===== config.mk =====
export PLATFORM = asap7
export DESIGN_NAME = upsample_mc
export DESIGN_NICKNAME = d
export VERILOG_FILES = /design/src/rtl/upsample_mc.sv
export SDC_FILE = /design/constraint.sdc
export NUM_CORES = 1
export LEC_CHECK = 0
export BUFFER_PORTS_ARGS = -buffer_cell BUFx2_ASAP7_75t_R
export CAP_MARGIN = 20
export CORE_AREA = 2.5 2.5 14.8 8.9
export CORNER = TC
export DETAILED_ROUTE_END_ITERATION = 8
export DIE_AREA = 0 0 17.3 11.4
export PLACE_DENSITY = 0.81
export SLEW_MARGIN = 0
export SYNTH_ARGS = -nofsm -noshare
export SYNTH_HDL_FRONTEND = slang
export SYNTH_SLANG_ARGS = --single-unit

===== constraint.sdc =====
# times in ps, capacitances in fF
create_clock -name i_clk -period 500 [get_ports i_clk]
set_input_delay 25 -clock i_clk [delete_from_list [all_inputs] [get_ports i_clk]]
set_output_delay 25 -clock i_clk [all_outputs]
set_load 1 [all_outputs]

===== src/rtl/upsample_mc.sv =====
// Multi-channel run-time configurable integer upsampler: holds one sample per channel
// for L output slots, emitting it on a selectable phase slot with zero insertion or zero-order hold.
module upsample_mc #(
    parameter  int gp_data_width  = 8,
    parameter  int gp_nr_channels = 2,
    parameter  int gp_max_factor  = 16,
    localparam int c_fw           = $clog2(gp_max_factor + 1),
    localparam int c_dw           = gp_nr_channels * gp_data_width
) (
    input  logic            i_clk,
    input  logic            i_rst_an,
    input  logic            i_ena,
    input  logic            i_sync,
    input  logic [c_fw-1:0] i_factor,
    input  logic [c_fw-1:0] i_phase,
    input  logic            i_mode,
    input  logic [c_dw-1:0] i_data,
    output logic [c_dw-1:0] o_data,
    output logic            o_valid,
    output logic            o_load,
    output logic            o_shift_done
);

    localparam logic [c_fw-1:0] c_one = c_fw'(1);
    localparam logic [c_fw-1:0] c_max = c_fw'(gp_max_factor);

    logic [c_fw-1:0] r_slot;
    logic [c_fw-1:0] r_factor;
    logic [c_fw-1:0] r_phase;
    logic            r_mode;
    logic [c_dw-1:0] r_hold;

    logic            w_start;
    logic [c_fw-1:0] w_fac_cl;
    logic [c_fw-1:0] w_ph_cl;
    logic [c_fw-1:0] w_fac;
    logic [c_fw-1:0] w_ph;
    logic            w_mode;
    logic [c_fw-1:0] w_s;
    logic [c_fw-1:0] w_slot_nxt;
    logic [c_dw-1:0] w_cur;

    assign w_start = i_ena & ((r_slot == '0) | i_sync);
    assign o_load  = w_start;

    // On a frame-start edge the freshly clamped controls govern that very slot.
    // NOTE: every always_comb output gets a default first so no latch can be inferred.
    always_comb begin
        w_fac_cl = i_factor;
        if (i_factor == '0)
            w_fac_cl = c_one;
        else if (i_factor > c_max)
            w_fac_cl = c_max;

        w_ph_cl = i_phase;
        if (i_phase >= w_fac_cl)
            w_ph_cl = w_fac_cl - c_one;

        w_fac  = w_start ? w_fac_cl : r_factor;
        w_ph   = w_start ? w_ph_cl  : r_phase;
        w_mode = w_start ? i_mode   : r_mode;
        w_s    = w_start ? '0       : r_slot;
        w_cur  = w_start ? i_data   : r_hold;

        w_slot_nxt = r_slot + c_one;
        if (w_start)
            w_slot_nxt = (w_fac_cl == c_one) ? '0 : c_one;
        else if (r_slot == r_factor - c_one)
            w_slot_nxt = '0;
    end

    // NOTE: sequential state uses non-blocking assignments so all registers update together.
    // NOTE: r_hold is a plain register bank, so it is reset with everything else.
    always_ff @(posedge i_clk or negedge i_rst_an) begin
        if (!i_rst_an) begin
            r_slot       <= '0;
            r_factor     <= c_one;
            r_phase      <= '0;
            r_mode       <= 1'b0;
            r_hold       <= '0;
            o_data       <= '0;
            o_valid      <= 1'b0;
            o_shift_done <= 1'b0;
        end else if (i_ena) begin
            r_slot <= w_slot_nxt;
            if (w_start) begin
                r_hold   <= i_data;
                r_factor <= w_fac_cl;
                r_phase  <= w_ph_cl;
                r_mode   <= i_mode;
            end
            if (w_s == w_ph) begin
                o_data  <= w_cur;
                o_valid <= 1'b1;
            end else begin
                o_valid <= 1'b0;
                if (!w_mode)
                    o_data <= '0;
            end
            if (w_s == w_fac - c_one)
                o_shift_done <= 1'b1;
        end
    end

endmodule

; Word level (Yosys, flattened, before mapping)
; Cells that the tools add are included.
[classes]
eq_ne = 5
mux = 14
n_bitwise = 2
n_reduce_logical = 4
add_sub_neg = 4
magnitude_cmp = 2
[op_table]
columns = cell, n
row1 = $mux 16, 3
row2 = $mux 5, 8
row3 = $eq 5x5->1, 3
row4 = $sub 5x1->5 const B, 3
row5 = $logic_not 5->1, 2
row6 = $add 5x1->5 const B, 1
row7 = $eq 5x1->1 const B, 1
row8 = $ge 5x5->1, 1
row9 = $gt 5x5->1 const B, 1
row10 = $reduce_and 2->1, 2
row11 = $mux 1, 3
row12 = $ne 2x1->1 const B, 1
row13 = $and 1x1->1, 1
row14 = $or 1x1->1, 1
[word_totals]
reg_bits = 50
input_bits = 31
out_inout_bits = 19
elab_cells = 39

; Depth between registers and ports, before layout
; Gate-level depths: netlist of the first run.
[depth]
word_depth = 9
ltp_mapped = 12
depth_no_buf = 10

; Worst setup path after synthesis of the first run
; OpenSTA, ideal clock, no wires.
[synth_timing]
kind = reg2reg
from = register r_slot[3]
to = register o_data[10]
n_path_buf = 2
setup_ps = 8.3
t_required_ps = 491.7
path_slack_ps = 89.5
period_less_slack_ps = 410.5
arrival_ps = 402.1
path_stages_with_launch = 12
path_cell_list = DFFASRHQNx1 -> BUFx6f -> AND5x1 -> OAI21x1 -> INVx2 -> AND5x1 -> OR3x1 -> OA211x2 -> NOR2x1 -> OR5x2 -> BUFx6f -> OA21x2
[synth_via]
elab_chain_len = 7
word_cells_on_any_way = 11
cone_classes = eq/ne (2) / mux (5) / bitwise (2) / reduce/logical (2)
[synth_rtl]
columns = item, line
row1 = "start, declared", 27  ; logic [c_fw-1:0] r_slot;
row2 = "start signal, assigned", 85  ; r_slot <= w_slot_nxt;
row3 = $logic_not 5->1, 43  ; assign w_start = i_ena & ((r_slot == '0) | i_sync);
row4 = $or 1x1->1, 43
row5 = $and 1x1->1, 43
row6 = $mux 5 (on tied branches), --
row7 = $eq 5x5->1, 92  ; if (w_s == w_ph) begin
row8 = $ne 2x1->1 (no source line), --
row9 = $reduce_and 2->1 (no source line), --
row10 = "end signal, assigned", 93  ; o_data <= w_cur;
row11 = "end, declared", 18  ; output logic [c_dw-1:0] o_data,
; Several ways; a longest one is shown, not always the timed one.
; A chain may end at the register's enable or synchronous reset.

; Worst setup path in the final report of the first run
[layout_timing]
from = register r_slot[1]
to = register o_shift_done
[layout_via]
elab_chain_len = 7
word_cells_on_any_way = 8
cone_classes = add/sub (1) / eq/ne (1) / mux (2) / bitwise (2) / reduce/logical (2)
[layout_rtl]
columns = item, line
row1 = $logic_not 5->1, 43
row2 = $or 1x1->1, 43
row3 = $and 1x1->1, 43
row4 = $mux 5, 59  ; w_fac = w_start ? w_fac_cl : r_factor;
row5 = $sub 5x1->5, 100  ; if (w_s == w_fac - c_one)
row6 = $eq 5x5->1 (*), 100
row7 = $reduce_and 2->1 (no source line) (*), --
row8 = "end signal, assigned", 83  ; o_shift_done <= 1'b0;
row9 = "end signal, assigned", 101  ; o_shift_done <= 1'b1;
row10 = "end, declared", 21  ; output logic o_shift_done
; Every way passes the cells marked *; elsewhere a longest branch is shown, timed or not.

==> flow_summary.toml, run 1 <==
[run_status]
status = "finished with violations"
violations = "negative hold slack"

[worst_setup_path]
setup.worst_path.start_class = "register"
reg2reg_from = "r_slot[1]$_DFFE_PN0P_"
cp_max_fo = 29
path_common_cell = "OA211x2"
rr_endpoint = "o_shift_done$_DFFE_PN0P_"
startpoint = "r_slot[1]$_DFFE_PN0P_"
reg2reg_slack_ps = 49
worstSetupEndpointType = "register"
cp.arrival_ps = 495
crit_chain = "AND5x1, OAI21x1, INVx2, BUFx3, OA211x2, OA211x2, XNOR2x2, AND4x1, AO21x1"
required_ps = 544
max_stage_delay_ps = 85
cp.depth = 9
slowest_stage = "DFFASRHQNx1"
critPathKind = "register to register"
crit_end = "o_shift_done$_DFFE_PN0P_"
r2r_cells = 9
crit_family = "compound AO/OA/AOI/OAI gates"
crit_buf_inv = 2

[floorplanning]
dieArea_um2 = 197
start_util = 0.586
die_w_um = 17.3
die_h_um = 11.4
coreArea_um2 = 72.8
ios = 50
rows = 22

[synthesis]
synth.distinct_cells = 34
synthCells = 293
ys_seq_area_frac = 0.444
ys_ff_latch = 50
synth_area_per_cell_um2 = 0.146
yosysWarnings = 1
synth_area_um2 = 42.7

[timing]
worst_pin_slew_ps = 242
fin_crit_ps = 451
rsz0062_at_grt = "no"
finalHoldViolCount = 5
clock.fmax_mhz = 2220
hold_slack_ps = -5.25
slew_headroom = 0.243
skew_ps = 3.43
setup_viol = 0
drv_slew = 0
min_period_over_period = 0.902
finalSetupTns_ps = 0

[cts]
clock-sinks = 50
clock_path_buffers = 2
cts-htree-levels = 2
cts_buffers = 5
cts-root-buf = "BUFx4"
cts_setup_buffers = 0
cts_tree = "built"
clk_pin_slew_worst_paths_ps = 29
cts_hold_buf = 21
clock_latency_ps = 60
post_cts_resized = 0

[global_route]
grt_max_degree = 51
grt_pass1_wl_um = 1390
globalRouteOverflowTotal = 0
grtUsageTotal = 0.0529
grt_pass1_vias = 2819

[cells_and_area]
final_common_cell = "BUFx2"
mostFrequentLayoutCells = "BUFx2 (76), AO21x1 (50), DFFASRHQNx1 (50), TIEHIx1 (50), INVx1 (31)"
drive_gt1_frac = 0.353
layout.nets = 446
diodes = 0
syn2layout_area_growth_pct = 20.6

[drt]
viasPerCell = 7.00
wl_m3_um = 422
first_iter_violations = 72
m4_length_um = 95
drt-total-wl_um = 880
via_count = 3222
ant_nets = 0
drc = 0
wl_m2_um = 328
firstDrtPassIters = 4
wire_per_inst_um = 1.91

[placement]
place_congestion = 0.517
dp_hpwl_um = 659
port_buffers = 49

[power_and_ir_drop]
p_per_area_nw_per_um2 = 8150
max-vdd-ir-drop_mv = 3.50
p_leak_nw = 34.1

[min_path]
hp-class = "input port to async pin"

[flow_run]
max_cap_viol_count = 0
-- synthesized netlist by cell type --
cell         count  area share
OA221x2          2       0.011
AND5x1           2      0.0055
TIEHIx1          1      0.0010
XNOR2x2          8       0.030
OR2x2            3      0.0062
AND3x1           6       0.012
AO222x2          1      0.0041
AO21x1          50        0.10
AND2x2           3      0.0062
AO211x2          2       0.011
NOR2x1          29       0.059
OR4x1            3      0.0072
BUFx6f           7       0.024
INVx1           31       0.032
NAND3x1          1      0.0038
BUFx4f           2      0.0055
INVx2            1      0.0014
AND4x1           1      0.0024
OR3x1           10       0.021
OA22x2           1      0.0034
AOI21x1         10       0.027
AO32x1           3      0.0082
OA211x2          9       0.025
BUFx2            6       0.010
AO31x2           1      0.0055
DFFASRHQNx1     50        0.44
OAI22x1          1      0.0034
XOR2x2           3       0.011
AOI211x1         4       0.016
OR5x1            1      0.0027
OA21x2          23       0.055
OR5x2            1      0.0031
OAI21x1          6       0.016
NAND2x1         11       0.023
-- worst min path at each step --
stage	to	slack (ps)	cells after the start
after floorplan	r_factor[0]$_DFFE_PN1P_	-2	0
after global placement	r_hold[4]$_DFFE_PN0P_	52	2
after detailed placement	r_hold[9]$_DFFE_PN0P_	52	2
after CTS	r_hold[4]$_DFFE_PN0P_	0.4	3
after global routing	r_factor[2]$_DFFE_PN0P_	0.07	1
final	r_factor[2]$_DFFE_PN0P_	-5	1
-- power by group --
part           internal (W)  switching (W)
logic             0.0000998      0.0000901
clock network     0.0000273      0.0000405
registers          0.000143      0.0000182
total              0.000270       0.000149
-- area by class of cell --
| class | count | area, µm² |
|---|---|---|
| Timing Repair Buffer | 81 | 5.98 |
| Clock inverter | 2 | 0.394 |
| Clock buffer | 6 | 0.685 |
| Tie cell | 50 | 2.19 |
| Multi-Input combinational cell | 195 | 20.6 |
| Sequential cell | 50 | 19.0 |
| Tap cell | 44 | 1.28 |
| Inverter | 32 | 1.41 |
| Fill cell | 398 | 21.4 |
-- registers in the layout, indices dropped and copies added (netlist names) --
name,cells
r_slot,5
r_hold,16
r_mode,1
o_valid,1
r_factor,5
r_phase,5
o_data,16
o_shift_done,1
-- kinds of logic (layout without fill, tap and decap cells) --
| group | count (synthesis) | in the layout | share of synthesized area |
|---|---|---|---|
| xor gates and xnor gates | 11 | 11 | 0.0414 |
| AOI/OAI and AO/OA | 113 | 113 | 0.289 |
| and+or+nand+nor | 71 | 71 | 0.152 |
| DFF | 50 | 50 | 0.444 |
| buffers and inverters | 47 | 121 | 0.0728 |
| other | 1 | 50 | 0.00103 |
-- per-layer routing --
layer  GRT usage  vias up  share of wire
M1             -     1205              -
M2         0.115     1777           0.37
M3         0.102      202           0.48
M4        0.0235       38           0.11
M5        0.0174        0          0.039
M6             0        0              0
M7             0        -              0
-- stage by stage --
stage / utilization / setup slack (ps) / total power, W / instances / cell area [µm²]
CTS: 0.701 / 51.7 / 0.000421 / 454 / 51.0
global route: 0.707 / 37.1 / 0.000434 / 460 / 51.5
floorplan: - / 89.5 / 0.000313 / 342 / 44.8
global placement: 0.665 / 54.8 / 0.000349 / 425 / 48.4
detailed placement: 0.665 / 50.0 / 0.000351 / 425 / 48.4
finish: 0.707 / 48.8 / 0.000419 / 460 / 51.5
No activity file was read; power rests on OpenSTA's default activity.
==> run 2: changes to the inputs <==
CORE_AREA = 2.5 2.5 19.5 11.3   (was 2.5 2.5 14.8 8.9)
DIE_AREA = 0 0 22 13.8   (was 0 0 17.3 11.4)
PLACE_DENSITY = not set   (was 0.81)
==> run 2 against run 1 <==
The run now ends clean. Worst setup slack gained 21 ps. Non-clock buffer count shrank 3. Utilization is 34 points lower. Wire length increased by 6.0%. First-iteration DRC count rose by 57%. Die area grew 54%. Total power increased by 0.34%. Sequential cell count unchanged. Via count fell by 4.7%. Combinational power hardly changed. Maximum frequency rose by 4.9%. Critical path depth is the same. Critical path type unchanged. Critical endpoint is now o_data[12]$_DFFE_PN0P_. Largest cell class unchanged. Highest routed layer unchanged.
==> flow_summary.toml, run 2 (synthesis gave the netlist of run 1 again) <==
[min_path]
min-delay-start = "i_data[8]"
whs_endpoint = "r_hold[8]$_DFFE_PN0P_"
min_path_cells = 3
hp-class = "input port to register"

[drt]
wire_per_inst_um = 1.96
wl_m3_um = 441
m4_length_um = 58
first_iter_violations = 113
wl_m2_um = 394
drc = 0
firstDrtPassIters = 4
viasPerCell = 6.46
ant_nets = 0
via_count = 3070
drt-total-wl_um = 933

[timing]
drv_slew = 0
clock.fmax_mhz = 2320
skew_ps = 3.74
finalSetupTns_ps = 0
min_period_over_period = 0.860
rsz0062_at_grt = "no"
fin_crit_ps = 430
finalHoldViolCount = 0
setup_viol = 0
hold_slack_ps = 1.70
worst_pin_slew_ps = 238
slew_headroom = 0.256

[worst_setup_path]
crit_family = "simple AND/OR/NAND/NOR gates"
reg2reg_from = "r_slot[1]$_DFFE_PN0P_"
setup.worst_path.start_class = "register"
required_ps = 556
cp.arrival_ps = 486
rr_endpoint = "o_data[12]$_DFFE_PN0P_"
cp_max_fo = 16
r2r_cells = 9
slowest_stage = "OR5x2"
crit_buf_inv = 1
critPathKind = "register to register"
reg2reg_slack_ps = 70
path_common_cell = "AND5x1"
max_stage_delay_ps = 82
crit_chain = "AND5x1, OAI21x1, INVx2, AND5x1, OR3x1, OA211x2, NOR2x1, OR5x2, OA21x2"
worstSetupEndpointType = "register"

[run_status]
status = "completed"

[cells_and_area]
fin_area_um2 = 51.6
drive_gt1_frac = 0.349
mostFrequentLayoutCells = "BUFx2 (73), AO21x1 (50), DFFASRHQNx1 (50), TIEHIx1 (50), INVx1 (31)"
diodes = 0
syn2layout_area_growth_pct = 21.0
final_common_cell = "BUFx2"
layout.nets = 443
fill_cells = 708
largestRegisters = "o_data x16, r_hold x16"

[floorplanning]
coreArea_um2 = 142
die_h_um = 13.8
dieArea_um2 = 304
die_w_um = 22
start_util = 0.301
rows = 31
ios = 50

[placement]
port_buffers = 49
place_congestion = 0.538
dp_hpwl_um = 701
postPlaceCellArea_um2 = 49.0

[global_route]
grt_max_degree = 51
globalRouteOverflowTotal = 0
grt_pass1_wl_um = 1460
grtUsageTotal = 0.0370
grt_pass1_vias = 2815

[cts]
cts_tree = "built"
cts_setup_buffers = 0
clk_pin_slew_worst_paths_ps = 30
clock_path_buffers = 2
cts_buffers = 5
cts-root-buf = "BUFx4"
clock-sinks = 50
clock_latency_ps = 60
cts-htree-levels = 2

[flow_run]
max_cap_viol_count = 0

[power_and_ir_drop]
p_leak_nw = 34.1
p_per_area_nw_per_um2 = 8150
power_w = 0.000421
max-vdd-ir-drop_mv = 1.62
## run 2: cell type report
type	count	area [µm²]	area share
sequential	50	19.0	0.367
multi-input combinational	195	20.6	0.398
tap	62	1.81	0.0350
inverter	32	1.41	0.0274
clock inverter	2	0.204	0.00395
tie	50	2.19	0.0424
timing repair buffer	78	5.82	0.113
clock buffer	6	0.685	0.0133
## run 2: worst max path at each step
stage / from / endpoint / cells past startpoint
floorplan: r_slot[3]$_DFFE_PN0P_ / o_data[10]$_DFFE_PN0P_ / 11
global placement: i_factor[1] / o_data[10]$_DFFE_PN0P_ / 10
detailed placement: i_factor[1] / o_data[10]$_DFFE_PN0P_ / 10
CTS: r_slot[1]$_DFFE_PN0P_ / o_data[10]$_DFFE_PN0P_ / 9
global route: r_slot[1]$_DFFE_PN0P_ / o_data[12]$_DFFE_PN0P_ / 9
finish: r_slot[1]$_DFFE_PN0P_ / o_data[12]$_DFFE_PN0P_ / 9
## run 2: metal layers
layer | vias up | part of all wire | track usage
M1 | 1199 | - | -
M2 | 1706 | 0.42 | 0.0838
M3 | 121 | 0.47 | 0.0716
M4 | 44 | 0.062 | 0.0113
M5 | 0 | 0.041 | 0.0132
M6 | 0 | 0 | 0
M7 | - | 0 | 0
## run 2: per-stage QoR
stage / std cells / util / worst slack, ps
floorplan: 342 / - / 89.5
global placement: 443 / 0.345 / 49.1
detailed placement: 443 / 0.345 / 48.8
CTS: 471 / 0.362 / 68.3
global route: 475 / 0.364 / 52.9
finish: 475 / 0.364 / 69.8
## run 2: tightest hold or removal path: cells and delay by family
kind	cells	cell delay (ps)
buffers and inverters	2	32
AO/OA/AOI/OAI	1	22
## run 2: repair_timing
item | CTS | global route
resized for setup | 0 | 0
hold endpoints to repair | 18 | 4
hold buffers | 20 | 4
## run 2: power breakdown
part	leakage (nW)	switching [W]	internal, W	total [W]
clock	1.09	0.0000420	0.0000274	0.0000694
sequential	8.14	0.0000168	0.000143	0.000160
combinational	24.9	0.0000911	0.000100	0.000191
==> run 3: changes to the inputs <==
CORE_AREA = 2.5 2.5 17.6 10.3   (was 2.5 2.5 19.5 11.3)
DIE_AREA = 0 0 20.1 12.8   (was 0 0 22 13.8)
==> run 3 against run 2 <==
The flow now finishes with violations (negative hold slack). Die area fell by 15%. Cell count rose by 0.84%. Hold slack got worse by 8.4 ps. Total power fell by 0.26%. Global-route usage rose by 0.83 points. First-iteration DRC count fell by 56%. Sequential share of layout area fell by 0.47 points. Via count rose by 5.8%. Combinational power barely moved. Non-clock buffer count rose by 10. Clock skew rose by 1.5 ps. Largest power group unchanged.
==> flow_summary.toml, run 3 (synthesis gave the netlist of run 1 again) <==
[worst_setup_path]
rr_endpoint = "o_data[10]$_DFFE_PN0P_"
max_stage_delay_ps = 86
slowest_stage = "DFFASRHQNx1"
crit_buf_inv = 1
worstSetupEndpointType = "register"
cp.depth = 9
path_common_cell = "AND5x1"
crit_chain = "AND5x1, OAI21x1, INVx2, AND5x1, OR3x1, OA211x2, NOR2x1, OR5x2, OA21x2"
crit_family = "simple AND/OR/NAND/NOR gates"
r2r_cells = 9
setup.worst_path.start_class = "register"
reg2reg_slack_ps = 51
cp_max_fo = 16
critPathKind = "register to register"
required_ps = 559
reg2reg_from = "r_slot[1]$_DFFE_PN0P_"
cp.arrival_ps = 508

[placement]
dp_hpwl_um = 729
port_buffers = 49
place_congestion = 0.518

[timing]
finalSetupTns_ps = 0
clock.fmax_mhz = 2220
fin_crit_ps = 449
rsz0062_at_grt = "no"
drv_slew = 0
min_period_over_period = 0.899
slew_headroom = 0.226
setup_viol = 0
skew_ps = 5.27
finalHoldViolCount = 4
hold_slack_ps = -6.69
worst_pin_slew_ps = 248

[power_and_ir_drop]
max-vdd-ir-drop_mv = 1.86
power.share.clock = 0.155
switchingPower_w = 0.000154
intPower_w = 0.000266
sw_frac_of_total = 0.366
pwr-share-seq = 0.382
p_leak_nw = 34.7
comb_power_share = 0.463
p_per_area_nw_per_um2 = 8020

[cells_and_area]
largestRegisters = "o_data x16, r_hold x16"
final_common_cell = "BUFx2"
syn2layout_area_growth_pct = 22.6
final_util = 0.461
fill_cells = 577
mostFrequentLayoutCells = "BUFx2 (83), AO21x1 (50), DFFASRHQNx1 (50), TIEHIx1 (50), INVx1 (31)"
multiInputGateArea_um2 = 20.6
seq_area_um2 = 19.0
drive_gt1_frac = 0.364
diodes = 0
layout.nets = 453

[floorplanning]
start_util = 0.376
dieArea_um2 = 257
ios = 50
die_h_um = 12.8
coreArea_um2 = 113
die_w_um = 20.1
rows = 28

[run_status]
violations = "negative hold slack"
status = "finished with violations"

[cts]
cts_tree = "built"
clock_latency_ps = 61
clk_pin_slew_worst_paths_ps = 32
clock-sinks = 50
cts_buffers = 5
cts-htree-levels = 2
cts-root-buf = "BUFx4"
post_cts_resized = 0
clock_path_buffers = 2

[global_route]
grt_pass1_wl_um = 1500
grt_pass1_vias = 2814
globalRouteOverflowTotal = 0
grtUsageTotal = 0.0452
grt_max_degree = 51

[drt]
drt-total-wl_um = 982
first_iter_violations = 50
firstDrtPassIters = 4
via_count = 3248
viasPerCell = 6.78
ant_nets = 0
drc = 0
wire_per_inst_um = 2.05

[flow_run]
max_cap_viol_count = 0

[min_path]
hp-class = "input port to async pin"
[run 3: changes by cell type in the layout (fill, tap and decap cells not counted), sizes merged]
| cell | before | now |
|---|---|---|
| BUF | 84 | 93 |
| CKINVDC | 0 | 1 |
[run 3: metal layers]
metal / share of wire / global-route usage / vias up / wire length (µm)
M2: 0.47 / 0.119 / 1803 / 461
M4: 0.10 / 0.0212 / 38 / 100
M1: - / - / 1219 / -
M6: 0 / 0 / 0 / 0
M3: 0.39 / 0.0686 / 186 / 381
M5: 0.039 / 0.0132 / 2 / 38
M7: 0 / 0 / - / 0
[run 3: layout make-up]
type	count	share of cell area
clock buffer	5	0.00976
clock inverter	3	0.00948
inverter	32	0.0270
multi-input combinational	195	0.393
sequential	50	0.362
tap	56	0.0312
tie	50	0.0418
timing repair buffer	88	0.125
[run 3: power by group through the flow]
stage	Combinational (W)	Sequential, W	Clock, W
after global placement	0.000189	0.000164	0
final	0.000194	0.000160	0.0000650
after global routing	0.000206	0.000162	0.0000701
after detailed placement	0.000190	0.000164	0
after CTS	0.000195	0.000160	0.0000663
after floorplan	0.000151	0.000161	0
[run 3: metrics by stage]
step | cell area (µm²) | std cells | worst slack [ps] | total power [W]
6_report | 52.3 | 479 | 50.5 | 0.000420
5_1_grt | 52.3 | 479 | 39.1 | 0.000438
4_1_cts | 51.9 | 473 | 55.4 | 0.000421
3_5_place_dp | 48.8 | 437 | 48.3 | 0.000354
3_3_place_gp | 48.8 | 437 | 53.9 | 0.000353
2_1_floorplan | 44.8 | 342 | 89.5 | 0.000313
[run 3: how the worst max path moves through the flow]
| stage | from | end | slack [ps] |
|---|---|---|---|
| floorplan | r_slot[3]$_DFFE_PN0P_ | o_data[10]$_DFFE_PN0P_ | 90 |
| global placement | i_factor[1] | o_data[10]$_DFFE_PN0P_ | 54 |
| detailed placement | i_factor[1] | o_data[10]$_DFFE_PN0P_ | 48 |
| CTS | r_slot[1]$_DFFE_PN0P_ | o_data[10]$_DFFE_PN0P_ | 55 |
| global route | r_slot[1]$_DFFE_PN0P_ | o_data[10]$_DFFE_PN0P_ | 39 |
| finish | r_slot[1]$_DFFE_PN0P_ | o_data[10]$_DFFE_PN0P_ | 51 |
[run 3: what timing repair did]
item,in CTS,in global routing
setup endpoints to repair,0,0
hold buffers,28,6
endpoints found under the hold margin,19,6
setup buffers,0,0
[run 3: worst reg2reg max path, stage by stage, from the launching register on]
cell and delay (ps):
DFFASRHQNx1 86, AND5x1 55, OAI21x1 27, INVx2 44, AND5x1 52, OR3x1 16
OA211x2 30, NOR2x1 13, OR5x2 83, OA21x2 42
